**src/rtl/id_ex_stage_reg.sv**
```systemverilog
// ID/EX pipeline register with stall/flush steering for the 5-stage core.
// Also carries saturating performance counters for stall and flush cycles.
module id_ex_stage_reg #(
  parameter int unsigned XLEN   = 32,
  parameter int unsigned CTRL_W = 16,
  parameter int unsigned CNT_W  = 16
) (
  input  logic              clk,
  input  logic              rst_n,
  input  logic              hazard,
  input  logic              branch_taken,
  input  logic              ex_busy,
  input  logic              id_valid,
  input  logic [XLEN-1:0]   id_pc,
  input  logic [XLEN-1:0]   id_rs1v,
  input  logic [XLEN-1:0]   id_rs2v,
  input  logic [XLEN-1:0]   id_imm,
  input  logic [4:0]        id_rdi,
  input  logic              id_is_regwrite,
  input  logic              id_is_legal,
  input  logic              id_is_load,
  input  logic [CTRL_W-1:0] id_ctrl,
  output logic              ex_valid,
  output logic [XLEN-1:0]   ex_pc,
  output logic [XLEN-1:0]   ex_rs1v,
  output logic [XLEN-1:0]   ex_rs2v,
  output logic [XLEN-1:0]   ex_imm,
  output logic [4:0]        ex_rdi,
  output logic              ex_is_regwrite,
  output logic              ex_is_legal,
  output logic              ex_is_load,
  output logic [CTRL_W-1:0] ex_ctrl,
  output logic              pc_we,
  output logic              ifid_we,
  output logic              ifid_flush,
  output logic [CNT_W-1:0]  stall_cnt,
  output logic [CNT_W-1:0]  flush_cnt
);

  typedef enum logic [1:0] {
    MODE_RUN,
    MODE_BUBBLE,
    MODE_HOLD,
    MODE_FLUSH
  } mode_e;

  mode_e mode;
  logic  hazard_q;

  // A hazard reported against an empty ID slot is meaningless, so ignore it.
  assign hazard_q = hazard & id_valid;

  always_comb begin
    mode = MODE_RUN;
    if (branch_taken)  mode = MODE_FLUSH;
    else if (ex_busy)  mode = MODE_HOLD;
    else if (hazard_q) mode = MODE_BUBBLE;
  end

  // Fetch-side enables are combinational and held low throughout reset.
  always_comb begin
    pc_we      = 1'b0;
    ifid_we    = 1'b0;
    ifid_flush = 1'b0;
    if (rst_n) begin
      unique case (mode)
        MODE_FLUSH: begin
          pc_we      = 1'b1;
          ifid_we    = 1'b1;
          ifid_flush = 1'b1;
        end
        MODE_RUN: begin
          pc_we   = 1'b1;
          ifid_we = 1'b1;
        end
        default: ;
      endcase
    end
  end

  always_ff @(posedge clk or negedge rst_n) begin
    if (!rst_n) begin
      ex_valid       <= 1'b0;
      ex_pc          <= '0;
      ex_rs1v        <= '0;
      ex_rs2v        <= '0;
      ex_imm         <= '0;
      ex_rdi         <= '0;
      ex_is_regwrite <= 1'b0;
      ex_is_legal    <= 1'b0;
      ex_is_load     <= 1'b0;
      ex_ctrl        <= '0;
    end else begin
      unique case (mode)
        MODE_FLUSH, MODE_BUBBLE: begin
          ex_valid       <= 1'b0;
          ex_pc          <= '0;
          ex_rs1v        <= '0;
          ex_rs2v        <= '0;
          ex_imm         <= '0;
          ex_rdi         <= '0;
          ex_is_regwrite <= 1'b0;
          ex_is_legal    <= 1'b0;
          ex_is_load     <= 1'b0;
          ex_ctrl        <= '0;
        end
        MODE_HOLD: ;
        default: begin
          ex_valid       <= id_valid;
          ex_pc          <= id_pc;
          ex_rs1v        <= id_rs1v;
          ex_rs2v        <= id_rs2v;
          ex_imm         <= id_imm;
          ex_rdi         <= id_rdi;
          ex_is_regwrite <= id_is_regwrite & id_valid;
          ex_is_legal    <= id_is_legal & id_valid;
          ex_is_load     <= id_is_load & id_valid;
          ex_ctrl        <= id_ctrl;
        end
      endcase
    end
  end

  always_ff @(posedge clk or negedge rst_n) begin
    if (!rst_n) begin
      stall_cnt <= '0;
      flush_cnt <= '0;
    end else begin
      if (mode == MODE_FLUSH && flush_cnt != '1)
        flush_cnt <= flush_cnt + CNT_W'(1);
      if ((mode == MODE_HOLD || mode == MODE_BUBBLE) && stall_cnt != '1)
        stall_cnt <= stall_cnt + CNT_W'(1);
    end
  end

endmodule

```
**config.mk**
```make
export PLATFORM = ihp-sg13g2
export DESIGN_NAME = id_ex_stage_reg
export DESIGN_NICKNAME = d
export VERILOG_FILES = /design/src/rtl/id_ex_stage_reg.sv
export SDC_FILE = /design/constraint.sdc
export NUM_CORES = 1
export LEC_CHECK = 0
export BUFFER_PORTS_ARGS = -buffer_cell sg13g2_buf_2
export CAP_MARGIN = 20
export CORE_UTILIZATION = 49
export DETAILED_ROUTE_END_ITERATION = 12
export PLACE_DENSITY = 0.87
export SLEW_MARGIN = 10
export SYNTH_ARGS = -nofsm -noshare
export SYNTH_HDL_FRONTEND = slang
export SYNTH_SLANG_ARGS = --single-unit
export TNS_END_PERCENT = 1
```
**constraint.sdc**
```tcl
create_clock -name clk -period 1.32 [get_ports clk]
set_input_delay 0.132 -clock clk [delete_from_list [all_inputs] [get_ports clk]]
set_output_delay 0.132 -clock clk [all_outputs]
set_load 0.01 [all_outputs]
```
==> impl_summary.md, run 1 <==
Synth
By area the synthesized netlist is led by dfrbpq_1 (65%), a21o_1 (13%), and2_1 (10%), buf_2 (1.1%), buf_1 (1.1%). Among all cell types in the netlist, the one instantiated most often is dfrbpq_1. Synthesis produced a netlist with a net count of 818. Of the synthesized area, sequential elements account for 0.6459. The synthesis warning total is 1. Summed over all instances, the cell type with the most area after synthesis is dfrbpq_1. The predominant post-synthesis flop cell is dfrbpq_1. The number of flip-flops and latches in the synthesized netlist is 185. The cell count after synthesis came out at 660. The average size of a mapped cell is 21.26 sq um.

The commonest cells after synthesis are dfrbpq_1 (185), and2_1 (158), a21o_1 (149). The number of distinct standard cells referenced by the synthesized netlist is 31. The proportion of netlist area held by the largest area contributor is 0.6459.

The mapped netlist covers 0.01403 sq mm.

Critical path
The endpoint identified for the worst register-to-register timing path is stall_cnt[13]$_DFFE_PN0P_. In this run the worst setup path terminates at stall_cnt[13]$_DFFE_PN0P_. By startpoint and endpoint, the worst setup path is classified as flop to flop.

In this run the worst setup path begins at stall_cnt[2]$_DFFE_PN0P_. The worst endpoint required time is 1.57 ns. The cell count of the worst reg-to-reg path is 5. The worst setup path is launched from a flop. The arrival time of the worst setup path is ~1.5 ns. The maximum fanout along the worst path is 8. The worst setup path is captured at a flop.

Setup slack on the worst reg-to-reg path comes out at between 0.1 and 0.15 ns. In this run the critical register-to-register path is launched from stall_cnt[2]$_DFFE_PN0P_.

Timing
Across the routed clock network, the largest skew measured is 0.003764 ns. Of the available clock period, the critical path in the final layout requires 0.9154. For the pin with the worst max-slew slack, the measured transition is 0.3021 ns.

Static timing analysis puts the maximum clock frequency at 827.6 MHz. The number of hold violations in the final report is 0. The number of max-slew violations in the final report is 0. Measured against its own limit, the worst slew margin works out to 0.8795. Setup repair after global routing left no endpoint under its margin. The final worst hold slack is 0.04175 ns. The final number of setup-violating endpoints is 0. In the post-route analysis, the smallest setup slack over all paths is roughly 0.11 ns. The minimum clock period after layout is around 1.2 ns. The number of max-fanout violations in the final report is 1. The final setup TNS is 0 ns.

Floorplan
The I/O pin count is ~350. The area of the core is around 0.028 sq mm. The area of the die is 0.04170 sq mm. The floorplan die width is about 200 um. Measured along the y axis, the die boundary spans about 200 um. The number of tap instances is 0. The initial utilization of the core area, before any placement, comes to 0.5007. The number of rows in the core area is 44.

Power and ir drop
The share of total power in sequential cells is 0.537. Total power for the finished layout comes to 15.88 mW. The share of total power dissipated in combinational logic is 0.114. In this run the power spent charging and discharging nets is 3.078 mW. The power density normalized to cell area is roughly 730 mW/mm^2. The fraction of power spent switching nets is 0.1938. The worst-case IR drop observed on VDD is about 8 mV. The part of the power in the clock network is 0.349.

The cell internal power dissipation is 12.80 mW. For this design the static power due to leakage is between 600 and 700 nW.

Detailed routing
The routed wire length on Metal3 is 19810 um. The residual DRC count is 0. The number of design-rule violations left by the first detailed-router iteration is 650. For this block, the via count after detailed routing is 8029. The routed design has 47630 um of wire.

The count of nets left with antenna violations after detail routing is 0. The first TritonRoute pass finished after 5 iterations. Dividing the detail-routed wire length by the instance count gives around 37 um.

After detailed routing, the Metal4 layer carries 3679 um of wire. The wire length on Metal2 is 24060 um. Dividing the detail-routed via count by the number of cells gives 6.302.

Layout
The post-route core utilization is 0.7747. The finished cells cover ~0.022 sq mm. The area growth from synthesis to layout is 54.73%.

Summing all multi-input logic gate instances after layout gives 0.004541 sq mm. Counting the fill cells in the layout gives between 900 and 1000. The count of inserted antenna diode cells is 0.

The fraction of layout cells with a size suffix above 1 is 0.3367. In the final design database the tool counted 1427 nets. The filler-free cell count of the finished design is 1274. The area taken by flip-flops and latches is 0.009063 sq mm.

Min path
In this run the most critical hold path is launched from hazard. Counting instances, the worst hold path has a depth of 4. In this run the worst hold path is classified as input pin to flop.

Outcome
The flow ran to the end, but the final reports show violations. The checks that failed: fanout limit.

CTS
Buffers inserted during clock tree synthesis total just under 50. The post-CTS setup-driven buffer insertion count is 0. TritonCTS built the clock tree. The count of instances resized after the clock tree is built is 0. The cell sitting at the root of the clock tree is a buf_8. The count of hold-fix buffers inserted at cts is ~150. The clock-pin slew on the worst setup and hold paths is roughly 0.03 ns. The number of buffers between clock root and the deepest sink is 3. The total clock sinks is 185.

The H-tree depth is 5. The source-to-sink clock delay at the later pin of the worst-skew pair is 0.37 ns.

Placed design
The number of buffers inserted by port buffering is 345. Timing analysis after detailed placement gives a worst setup slack of -0.1168 ns. Once placement finished, the instance area stood at 0.01770 sq mm. Routability-driven placement finished with a final weighted congestion of 0.5983. Detailed placement ended at an HPWL of 28190 um.

The number of cells in the design after placement is 1067.

GRT
The number of global-route vias before repair came to 8013. The total global routing track utilization is 0.1485. The overflow left after global routing is 0. The maximum number of pins on one net before global-route repair is 17. The first global-routing pass estimated 68100 um of wire. The number of antenna violations at the first check in global routing is 0.

Run
The tool flagged a number of max-cap violations equal to 0.
## layout by cell type (no fill, tap or decap), types with 2 or more instances in the layout
cell type	synthesis	routed
a21o_1	149	149
a21oi_1	14	14
a22oi_1	4	4
and2_1	158	158
and3_1	2	2
and4_1	3	3
buf_1	21	73
buf_16	0	16
buf_2	17	367
buf_4	2	2
buf_8	2	40
dfrbpq_1	185	185
dlygate4sd3_1	0	151
inv_1	8	15
mux2_1	4	4
nand2_1	6	6
nand2b_1	2	2
nand3_1	10	10
nand4_1	14	14
nor2_1	20	20
nor2b_1	9	9
nor3_1	6	6
o21ai_1	4	4
or3_1	2	2
xnor2_1	9	9
xor2_1	2	2
## logic make-up (layout without fill, tap and decap cells)
logic type             after synthesis  count (layout)  share of synthesized area
flip-flops                         185             185                     0.6459
AO/OA/AOI/OAI                      172             172                     0.1506
AND/OR/NAND/NOR                    238             238                     0.1565
XOR/XNOR                            11              11                    0.01138
buffers and inverters               50             664                    0.03039
multiplexers                         4               4                   0.005173
## routing by layer
layer   up-vias  track usage  share of wire
Metal5        -            0         0.0017
Metal4       16      0.01912          0.077
Metal3      448       0.2114           0.42
Metal2     3955       0.3849           0.51
Metal1     3610            -              -
## sequential cells by signal, indices dropped and copies added, names as in the netlist
register        flops
ex_ctrl            16
ex_imm             32
ex_is_legal         1
ex_is_load          1
ex_is_regwrite      1
ex_pc              32
ex_rdi              5
ex_rs1v            32
ex_rs2v            32
ex_valid            1
flush_cnt          16
stall_cnt          16
## power by group through the flow
stage | Sequential (mW) | Clock (mW) | Combinational [mW]
6_report | 8.53 | 5.54 | 1.81
5_1_grt | 8.56 | 5.80 | 1.92
4_1_cts | 8.50 | 5.41 | 1.73
3_5_place_dp | 8.55 | 0 | 1.42
3_3_place_gp | 8.53 | 0 | 1.39
2_1_floorplan | 8.60 | 0 | 0.468
## worst min path at each step
stage,end,slack (ns)
5_1_grt,ex_is_load$_DFFE_PN0N_,0.04
6_report,ex_valid$_DFFE_PN0N_,0.04
3_3_place_gp,flush_cnt[12]$_DFFE_PN0P_,0.29
3_5_place_dp,ex_valid$_DFFE_PN0N_,0.30
4_1_cts,ex_is_load$_DFFE_PN0N_,0.02
2_1_floorplan,ex_ctrl[0]$_DFFE_PN0N_,0.23
## worst max-delay path, stage by stage (launching register included)
cell and delay (ns):
dfrbpq_1 0.23, nand3_1 0.15, nor4_2 0.17, buf_1 0.20, nand4_1 0.18, mux2_1 0.16
## layout make-up
type | count | share of cell area
Clock buffer | 49 | 0.06929
Timing Repair Buffer | 600 | 0.3003
Inverter | 8 | 0.002006
Multi-Input combinational cell | 425 | 0.2092
Sequential cell | 185 | 0.4175
Clock inverter | 7 | 0.001755
Power figures use the tool's default switching activity.
==> inputs of run 2 (changes only) <==
ABC_AREA = 1   (was default)
CORE_UTILIZATION = 50   (was 49)
==> run 2 against run 1 <==
Against the previous run: critical path depth up 7; critical endpoint is now stall_cnt[7]$_DFFE_PN0P_; largest cell class unchanged; synthesized cell count up 30%; clock power about the same; the flow finishes with violations (fanout limit, setup timing).
==> impl_summary.md, run 2 <==
Floorplan
The floorplan die width was 205.8 um (+0.78%). The I/O pin count is 346 (unchanged). The height of the die is 205.8 um (+0.78%). The effective utilization at floorplan is 0.5147 (+0.01401). The number of rows in the core area is 44 (unchanged). The area of the die came to 0.04236 sq mm (+1.6%). The number of tap instances is 0 (unchanged).

The area of the core is 0.02834 sq mm (+1.1%).

Layout
The commonest non-fill, non-tap cell in the layout is buf_2. The cell area after layout is 0.02286 sq mm (+5.3%). The fraction of layout cells with a size suffix above 1 is 0.3061 (-0.03060). The post-route core utilization is 0.8065 (+0.03173). The total of fill cells in the finished design is 855 (-8.0%). The area growth from synthesis to layout is 56.68%.

The number of nets in the layout came to 1685 (+18%). The count of inserted antenna diode cells is 0 (unchanged). The library cells used most frequently in the layout, excluding fill and tap cells, are buf_2 (381), nand3_1 (189), dfrbpq_1 (184).

The filler-free cell count of the finished design is 1532 (+20%).

Power and ir drop
The share of total power in sequential cells was 0.524 (-0.013). The switching component of the power was 3.229 mW (+4.9%). The part of the power in the clock network is 0.345 (-0.004). The cell internal power dissipation is 12.77 mW (-0.28%). The part of the total power dissipated in combinational logic is 0.131 (+0.017). The power density normalized to cell area was 699.9 mW/mm^2 (-4.3%). The total leakage power is 610.0 nW (-5.3%). The fraction of power spent switching nets was 0.2018 (+0.008006). The largest voltage drop on the vdd net was 10.78 mV (+32%).

Detailed routing
The ratio of routed vias to standard cells is 6.379 (+1.2%). The number of design-rule violations left by the first detailed-router iteration is 875 (+35%). The count of nets left with antenna violations after detail routing was 0 (unchanged). The residual DRC count is 0 (unchanged). The count of TritonRoute iterations in the first routing pass was 4 (-1).

The count of vias placed by the detailed router is 9773 (+22%). The final wirelength is 53280 um (+12%). The mean routed wirelength per cell came to 34.78 um (-7.0%).

Placed design
The routability-driven placement congestion ratio is 0.5904 (-1.3%). The half-perimeter wire length of the detailed placement result is 30130 um (+6.9%). The number of buffers inserted by port buffering is 345 (unchanged). The cell area after placement was 0.01876 sq mm (+6.0%).

The number of cells in the design after placement is 1322 (+24%).

GRT
The wire length of the first global-routing pass is 76580 um (+12%). The total global routing track utilization is 0.1644 (+0.01595). The number of global-route vias before repair was 9367 (+17%).

The overflow left after global routing was 0 (unchanged). The number of antenna violations at the first check in global routing is 1 (+1). The maximum number of pins on one net before global-route repair is 17 (unchanged).

Timing
The number of max-fanout violations in the final report is 1 (unchanged). The highest attainable clock frequency is 633.8 MHz (-23%). The number of hold violations in the final report was 0 (unchanged).

The relative slew slack was 0.8799 (about the same). The least setup slack across all paths after layout is -0.2577 ns (-0.3694 ns). Setup repair after global routing could not meet its margin everywhere. The ratio of final minimum period to clock period is 1.195 (+0.2799). The final number of setup-violating endpoints is 32 (+32). The measured slew at the worst slew-check pin is 0.3010 ns (-0.001116 ns). The final worst clock skew is 0.007201 ns (+0.003437 ns). The final worst hold slack is 0.03202 ns (-0.009733 ns). The number of max-slew violations in the final report came to 0 (unchanged).

The minimum clock period after layout is 1.578 ns (+0.3694 ns).

Synth
The synthesis warning total is 1 (unchanged). The number of flip-flops and latches in the synthesized netlist is 185 (unchanged). The post-synthesis compound-gate area fraction is 0.1063 (-0.04430).

The simple-gate share of the synthesized area is 0.1557 (-0.0007526). Ranked by instance count, the synthesized netlist is headed by nand3_1 (189), dfrbpq_1 (185), inv_1 (171). The predominant post-synthesis flop cell is dfrbpq_1. The net count of the mapped netlist came to 1018 (+24%). The number of distinct standard cells referenced by the synthesized netlist is 21 (-32%). The most instantiated library cell after synthesis is nand3_1. The post-synthesis sequential area ratio came to 0.6213 (-0.02467). The leading area contributor after synthesis is dfrbpq_1.

After synthesis, the largest family of logic cells by area is simple AND/OR/NAND/NOR gates. By area the synthesized netlist is led by dfrbpq_1 (62%), nand3_1 (12%), o21ai_1 (10%), inv_1 (6.4%), buf_1 (2.6%). The share of cell area taken by muxes after synthesis is 0 (-0.005173). The post-synth design cell area is 0.01459 sq mm (+4.0%). The synthesized instance count is 860 (+30%). The average size of a mapped cell is 16.96 sq um (-20%). The proportion of netlist area held by the largest area contributor is 0.6213 (-0.02467). The xor and xnor fraction of the mapped netlist area is 0.01791 (+0.006531).

Critical path
The arrival time of the worst setup path came to 1.83 ns (+0.37 ns). The critical path endpoint category is a flop. Among cell families on the critical path, the largest total delay comes from simple AND/OR/NAND/NOR gates. The worst endpoint required time is 1.57 ns (about the same). The critical path is of the flop to flop type. The source of the worst register-to-register timing path is stall_cnt[1]$_DFFE_PN0P_.

The maximum fanout along the worst path is 8 (unchanged). The logic depth of the worst setup path including buffers is 12 (+7). Traced cell by cell, the critical path runs through nand2_2 -> nor3_2 -> nand4_1 -> nor3_2 -> nand4_1 -> buf_2 -> nor2_2 -> nand3_1 -> nand2_2 -> buf_8 -> nand3_1 -> nand2_1. STA classifies the critical path startpoint as a flop. The number of buffers and inverters on the critical path was 2 (+1). The worst flop-to-flop path endpoint is stall_cnt[7]$_DFFE_PN0P_. The cell count of the worst reg-to-reg path is 12 (+7). The capturing element of the worst setup path is stall_cnt[7]$_DFFE_PN0P_. The cell with the largest stage delay on the worst path is dfrbpq_2. The biggest cell delay along the critical path is 0.19 ns (-0.04 ns).

The start point of the critical path is stall_cnt[1]$_DFFE_PN0P_. The slack of the worst reg-to-reg path is -0.26 ns (-0.37 ns).

Run
The max-capacitance violation count is 0 (unchanged).

CTS
TritonCTS built the clock tree. The number of buffers between clock root and the deepest sink was 3 (unchanged). The total clock buffers created by CTS came to 49 (unchanged). The clock-pin slew on the worst setup and hold paths is 0.03 ns (about the same). The H-tree depth is 5 (unchanged). The total clock sinks is 185 (unchanged). The source-to-sink clock delay at the later pin of the worst-skew pair is 0.38 ns (about the same). The clock tree root buffer cell is buf_8.

Outcome
The flow ran to the end, but the final reports show violations. The checks that failed: fanout limit, setup timing.

Min path
The worst hold path belongs to the class input pin to asynchronous set/reset pin.
==> run 2: worst reg2reg max path, stage by stage, from the launching register on <==
cell and delay (ns):
dfrbpq_2 0.19, nand2_2 0.07, nor3_2 0.11, nand4_1 0.18, nor3_2 0.11, nand4_1 0.10, buf_2 0.11, nor2_2 0.07
nand3_1 0.13, nand2_2 0.12, buf_8 0.11, nand3_1 0.09, nand2_1 0.06
==> run 2: timing repair <==
action,CTS,global route
resized for setup,11,6
setup buffers,0,1
pin swaps,1,3
hold endpoints to repair,153,0
setup endpoints to repair,32,32
cloned,0,0
hold buffers,153,0
==> run 2: area by class of cell <==
type,count,area (sq um),share of cell area
Clock inverter,7,38.10,0.001667
Multi-Input combinational cell,444,4128,0.1806
Sequential cell,185,9065,0.3966
Clock buffer,49,1504,0.06581
Timing Repair Buffer,675,7176,0.3140
Inverter,172,945.3,0.04136
==> run 2: metrics by stage <==
stage / TNS [ns] / worst slack, ns / power [mW]
floorplan: -8.361 / -0.3337 / 9.018
global placement: -1.087 / -0.05621 / 9.947
detailed placement: -4.205 / -0.1834 / 10.02
CTS: -3.399 / -0.1949 / 15.66
global route: -10.00 / -0.4003 / 16.39
finish: -5.969 / -0.2577 / 16.00
==> run 2: how the worst min path moves through the flow <==
stage,startpoint,to,slack (ns),depth (start not counted)
2_1_floorplan,rst_n,ex_ctrl[0]$_DFFE_PN0N_,0.23,0
3_3_place_gp,ex_is_legal$_DFFE_PN0N_,ex_is_legal$_DFFE_PN0N_,0.28,2
3_5_place_dp,ex_is_load$_DFFE_PN0N_,ex_is_load$_DFFE_PN0N_,0.29,2
4_1_cts,rst_n,ex_rs1v[3]$_DFFE_PN0N_,0.02,1
5_1_grt,rst_n,ex_rs1v[3]$_DFFE_PN0N_,0.008,1
6_report,rst_n,ex_rs1v[3]$_DFFE_PN0N_,0.03,1
==> run 2: cells by family (layout without fill, tap and decap cells) <==
kind of cell	Yosys count	after routing
flops	185	185
simple gates	255	255
compound gates	171	171
buf+inv	231	903
xor+xnor	18	18
==> run 2: power groups by stage <==
stage / sequential (mW) / combinational, mW / clock [mW]
CTS: 8.34 / 1.94 / 5.38
floorplan: 8.51 / 0.508 / 0
global route: 8.40 / 2.22 / 5.77
detailed placement: 8.39 / 1.63 / 0
global placement: 8.37 / 1.58 / 0
finish: 8.38 / 2.10 / 5.53
==> run 2: layer usage <==
layer	global-route usage	wire, um
Metal2	0.4304	26440
Metal4	0.04427	6891
Metal5	0.0009160	197
Metal3	0.2112	19750
==> inputs of run 3 (changes only) <==
ABC_AREA = default   (was 1)
CORE_MARGIN = 17   (was default)
CORE_UTILIZATION = 49   (was 50)
==> run 3 against run 2 <==
Against the previous run: the flow finishes with violations (fanout limit); critical path depth is 7 lower; utilization is 3.5 points lower; worst hold slack got worse by 0.0059 ns; sequential share of layout area grew 2.2 points; clock power about the same; combinational power decreased by 15%; flip-flop and latch count did not move; via count fell by 19%; maximum frequency grew 32%; clock skew shrank 0.0032 ns; cell area fell by 5.4%; critical path type unchanged; critical endpoint is now stall_cnt[13]$_DFFE_PN0P_.
==> impl_summary.md, run 3 (synthesis gave the netlist of run 1 again) <==
Outcome
The flow ran to the end, but the final reports show violations. The final reports fail on fanout limit.

GRT
The wire length of the first global-routing pass is 67950 um (-11%). The number of antenna violations at the first check in global routing came to 0 (-1). The overflow left after global routing came to 0 (unchanged). The number of global-route vias before repair is 8104 (-13%). The total global routing track utilization is 0.1482 (-0.01618).

The maximum number of pins on one net before global-route repair is 17 (unchanged).

Detailed routing
The final wirelength is 46900 um (-12%). The ratio of routed vias to standard cells came to 6.289 (-1.4%). The residual DRC count was 0 (unchanged). The mean routed wirelength per cell is 37.19 um (+6.9%). The number of design-rule violations left by the first detailed-router iteration is 639 (-27%). The count of vias placed by the detailed router is 7930 (-19%). The count of nets left with antenna violations after detail routing is 0 (unchanged). The count of TritonRoute iterations in the first routing pass is 5 (+1).

Layout
The area taken by flip-flops and latches is 0.009063 sq mm (about the same). The combined area of the multi-input logic cells was 0.004541 sq mm (+10%). In the layout the commonest cells are buf_2 (370), dfrbpq_1 (185), and2_1 (158). The commonest non-fill, non-tap cell in the layout is buf_2. The fraction of layout cells with a size suffix above 1 is 0.3434 (+0.03724).

The cell area after layout is 0.02163 sq mm (-5.4%). The total of fill cells in the finished design came to 912 (+6.7%). The number of nets in the layout is 1414 (-16%). The filler-free cell count of the finished design is 1261 (-18%). The area growth from synthesis to layout is 54.14%. The post-route core utilization came to 0.7718 (-0.03465). The count of inserted antenna diode cells was 0 (unchanged).

Critical path
The cell count of the worst reg-to-reg path is 5 (-7). The worst flop-to-flop path endpoint is stall_cnt[13]$_DFFE_PN0P_. The source of the worst register-to-register timing path is stall_cnt[2]$_DFFE_PN0P_.

The worst setup path is captured at a flop. The number of buffers and inverters on the critical path was 1 (-1). The maximum fanout along the worst path came to 8 (unchanged).

The logic depth of the worst setup path including buffers came to 5 (-7). The slack of the worst reg-to-reg path was 0.13 ns (+0.38 ns). The worst endpoint required time was 1.57 ns (about the same). Walking the worst path, the cells encountered are nand3_1 -> nor4_2 -> buf_1 -> nand4_1 -> mux2_1. The type of element launching the critical path is a flop. The capturing element of the worst setup path is stall_cnt[13]$_DFFE_PN0P_.

The kind of critical path is flop to flop. The most critical setup path has its startpoint at stall_cnt[2]$_DFFE_PN0P_. The biggest cell delay along the critical path is 0.24 ns (+0.05 ns). The cell family with the largest share of critical-path delay is simple AND/OR/NAND/NOR gates. The cell with the largest stage delay on the worst path is dfrbpq_1. The arrival time of the worst setup path is 1.44 ns (-0.39 ns).

Power and ir drop
The power density normalized to cell area is 732.0 mW/mm^2 (+4.6%). The total leakage power came to 653.9 nW (+7.2%). The largest voltage drop on the vdd net was 9.391 mV (-13%).

The total power consumption of the routed design is 15.83 mW (-1.0%).

CTS
The clock tree root buffer cell is buf_8. The total clock buffers created by CTS is 49 (unchanged). The H-tree depth came to 5 (unchanged). TritonCTS built the clock tree. The clock-pin slew on the worst setup and hold paths came to 0.03 ns (about the same). The number of buffers between clock root and the deepest sink came to 3 (unchanged). The count of instances resized after the clock tree is built is 0 (-11). The total clock sinks was 185 (unchanged). The source-to-sink clock delay at the later pin of the worst-skew pair came to 0.36 ns (-0.02 ns).

Placed design
The number of cells in the design after placement was 1054 (-20%). The cell area after placement came to 0.01762 sq mm (-6.1%). The half-perimeter wire length of the detailed placement result is 27600 um (-8.4%). The number of buffers inserted by port buffering was 345 (unchanged). The routability-driven placement congestion ratio is 0.6181 (+4.7%).

Timing
The number of max-slew violations in the final report is 0 (unchanged). The final number of setup-violating endpoints was 0 (-100%). The measured slew at the worst slew-check pin came to 0.2931 ns (-0.007894 ns). The minimum clock period after layout came to 1.195 ns (-0.3828 ns). The relative slew slack came to 0.8831 (+0.003148).

Setup repair after global routing left no endpoint under its margin. The number of max-fanout violations in the final report is 1 (unchanged). The final setup TNS is 0 ns (+5.969 ns). The ratio of final minimum period to clock period is 0.9053 (-0.2900). The number of hold violations in the final report is 0 (unchanged).

The highest attainable clock frequency was 836.9 MHz (+32%). The final worst clock skew came to 0.003986 ns (-0.003215 ns).

Floorplan
The I/O pin count came to 346 (unchanged). The effective utilization at floorplan is 0.5007 (-0.01401). The floorplan die width is 203.2 um (-1.3%). The area of the die is 0.04130 sq mm (-2.5%). The height of the die is 203.2 um (-1.3%). The number of tap instances is 0 (unchanged). The area of the core came to 0.02802 sq mm (-1.1%). The number of rows in the core area is 44 (unchanged).

Min path
The class of the tightest hold or removal check is input pin to flop.

Run
The max-capacitance violation count is 0 (unchanged).
## run 3: changes by cell type in the layout (fill, tap and decap cells not counted), sizes merged, moves of 6 or more
cell,before,now
nand3,189,10
inv,179,15
o21ai,163,4
and2,0,158
a21o,0,149
buf,571,485
nand2,35,6
nand4,3,14
a21oi,8,15
nor2,13,20
xnor2,15,9
## run 3: worst min-delay path, delay by kind of cell
kind | cells | cell delay [ns]
buffers and inverters | 1 | 0.06
AO/OA/AOI/OAI | 1 | 0.06
AND/OR/NAND/NOR | 2 | 0.11
## run 3: report_power, final
part | internal (mW) | switching, mW
Clock | 3.61 | 1.90
Sequential | 8.23 | 0.311
Combinational | 0.955 | 0.827
## run 3: timing repair
| action | in CTS | in global routing |
|---|---|---|
| setup buffers | 0 | 0 |
| setup endpoints to repair | 0 | 0 |
| endpoints found under the hold margin | 151 | 0 |
| hold buffers | 151 | 0 |
## run 3: worst min-delay path by stage
stage,depth (start not counted),to,from
after global routing,4,ex_is_load$_DFFE_PN0N_,id_is_load
after floorplan,0,ex_ctrl[0]$_DFFE_PN0N_,rst_n
final,4,ex_is_load$_DFFE_PN0N_,id_is_load
after CTS,4,ex_is_load$_DFFE_PN0N_,id_is_load
after detailed placement,1,flush_cnt[12]$_DFFE_PN0P_,flush_cnt[12]$_DFFE_PN0P_
after global placement,2,flush_cnt[5]$_DFFE_PN0P_,flush_cnt[5]$_DFFE_PN0P_
## run 3: stage by stage
step                worst slack (ns)  hold slack (ns)
global placement              0.1073           0.2837
global route                 0.02364          0.01636
floorplan                     0.2324           0.2290
detailed placement           0.09035           0.2973
CTS                           0.1340         0.008554
finish                        0.1250          0.02607
## run 3: layout make-up
class                           instances  share of cell area
Inverter                                8            0.002013
Clock buffer                           49             0.06955
Multi-Input combinational cell        425              0.2100
Clock inverter                          7            0.001762
Sequential cell                       185              0.4190
Timing Repair Buffer                  587              0.2977
## run 3: routing by layer
metal / routed length, um / part of all wire / vias up / global-route usage
Metal2: 22890 / 0.49 / 3852 / 0.3770
Metal3: 19880 / 0.42 / 489 / 0.2173
Metal4: 4102 / 0.087 / 6 / 0.01938
Metal1: - / - / 3583 / -
Metal5: 23 / 0.00049 / - / 0
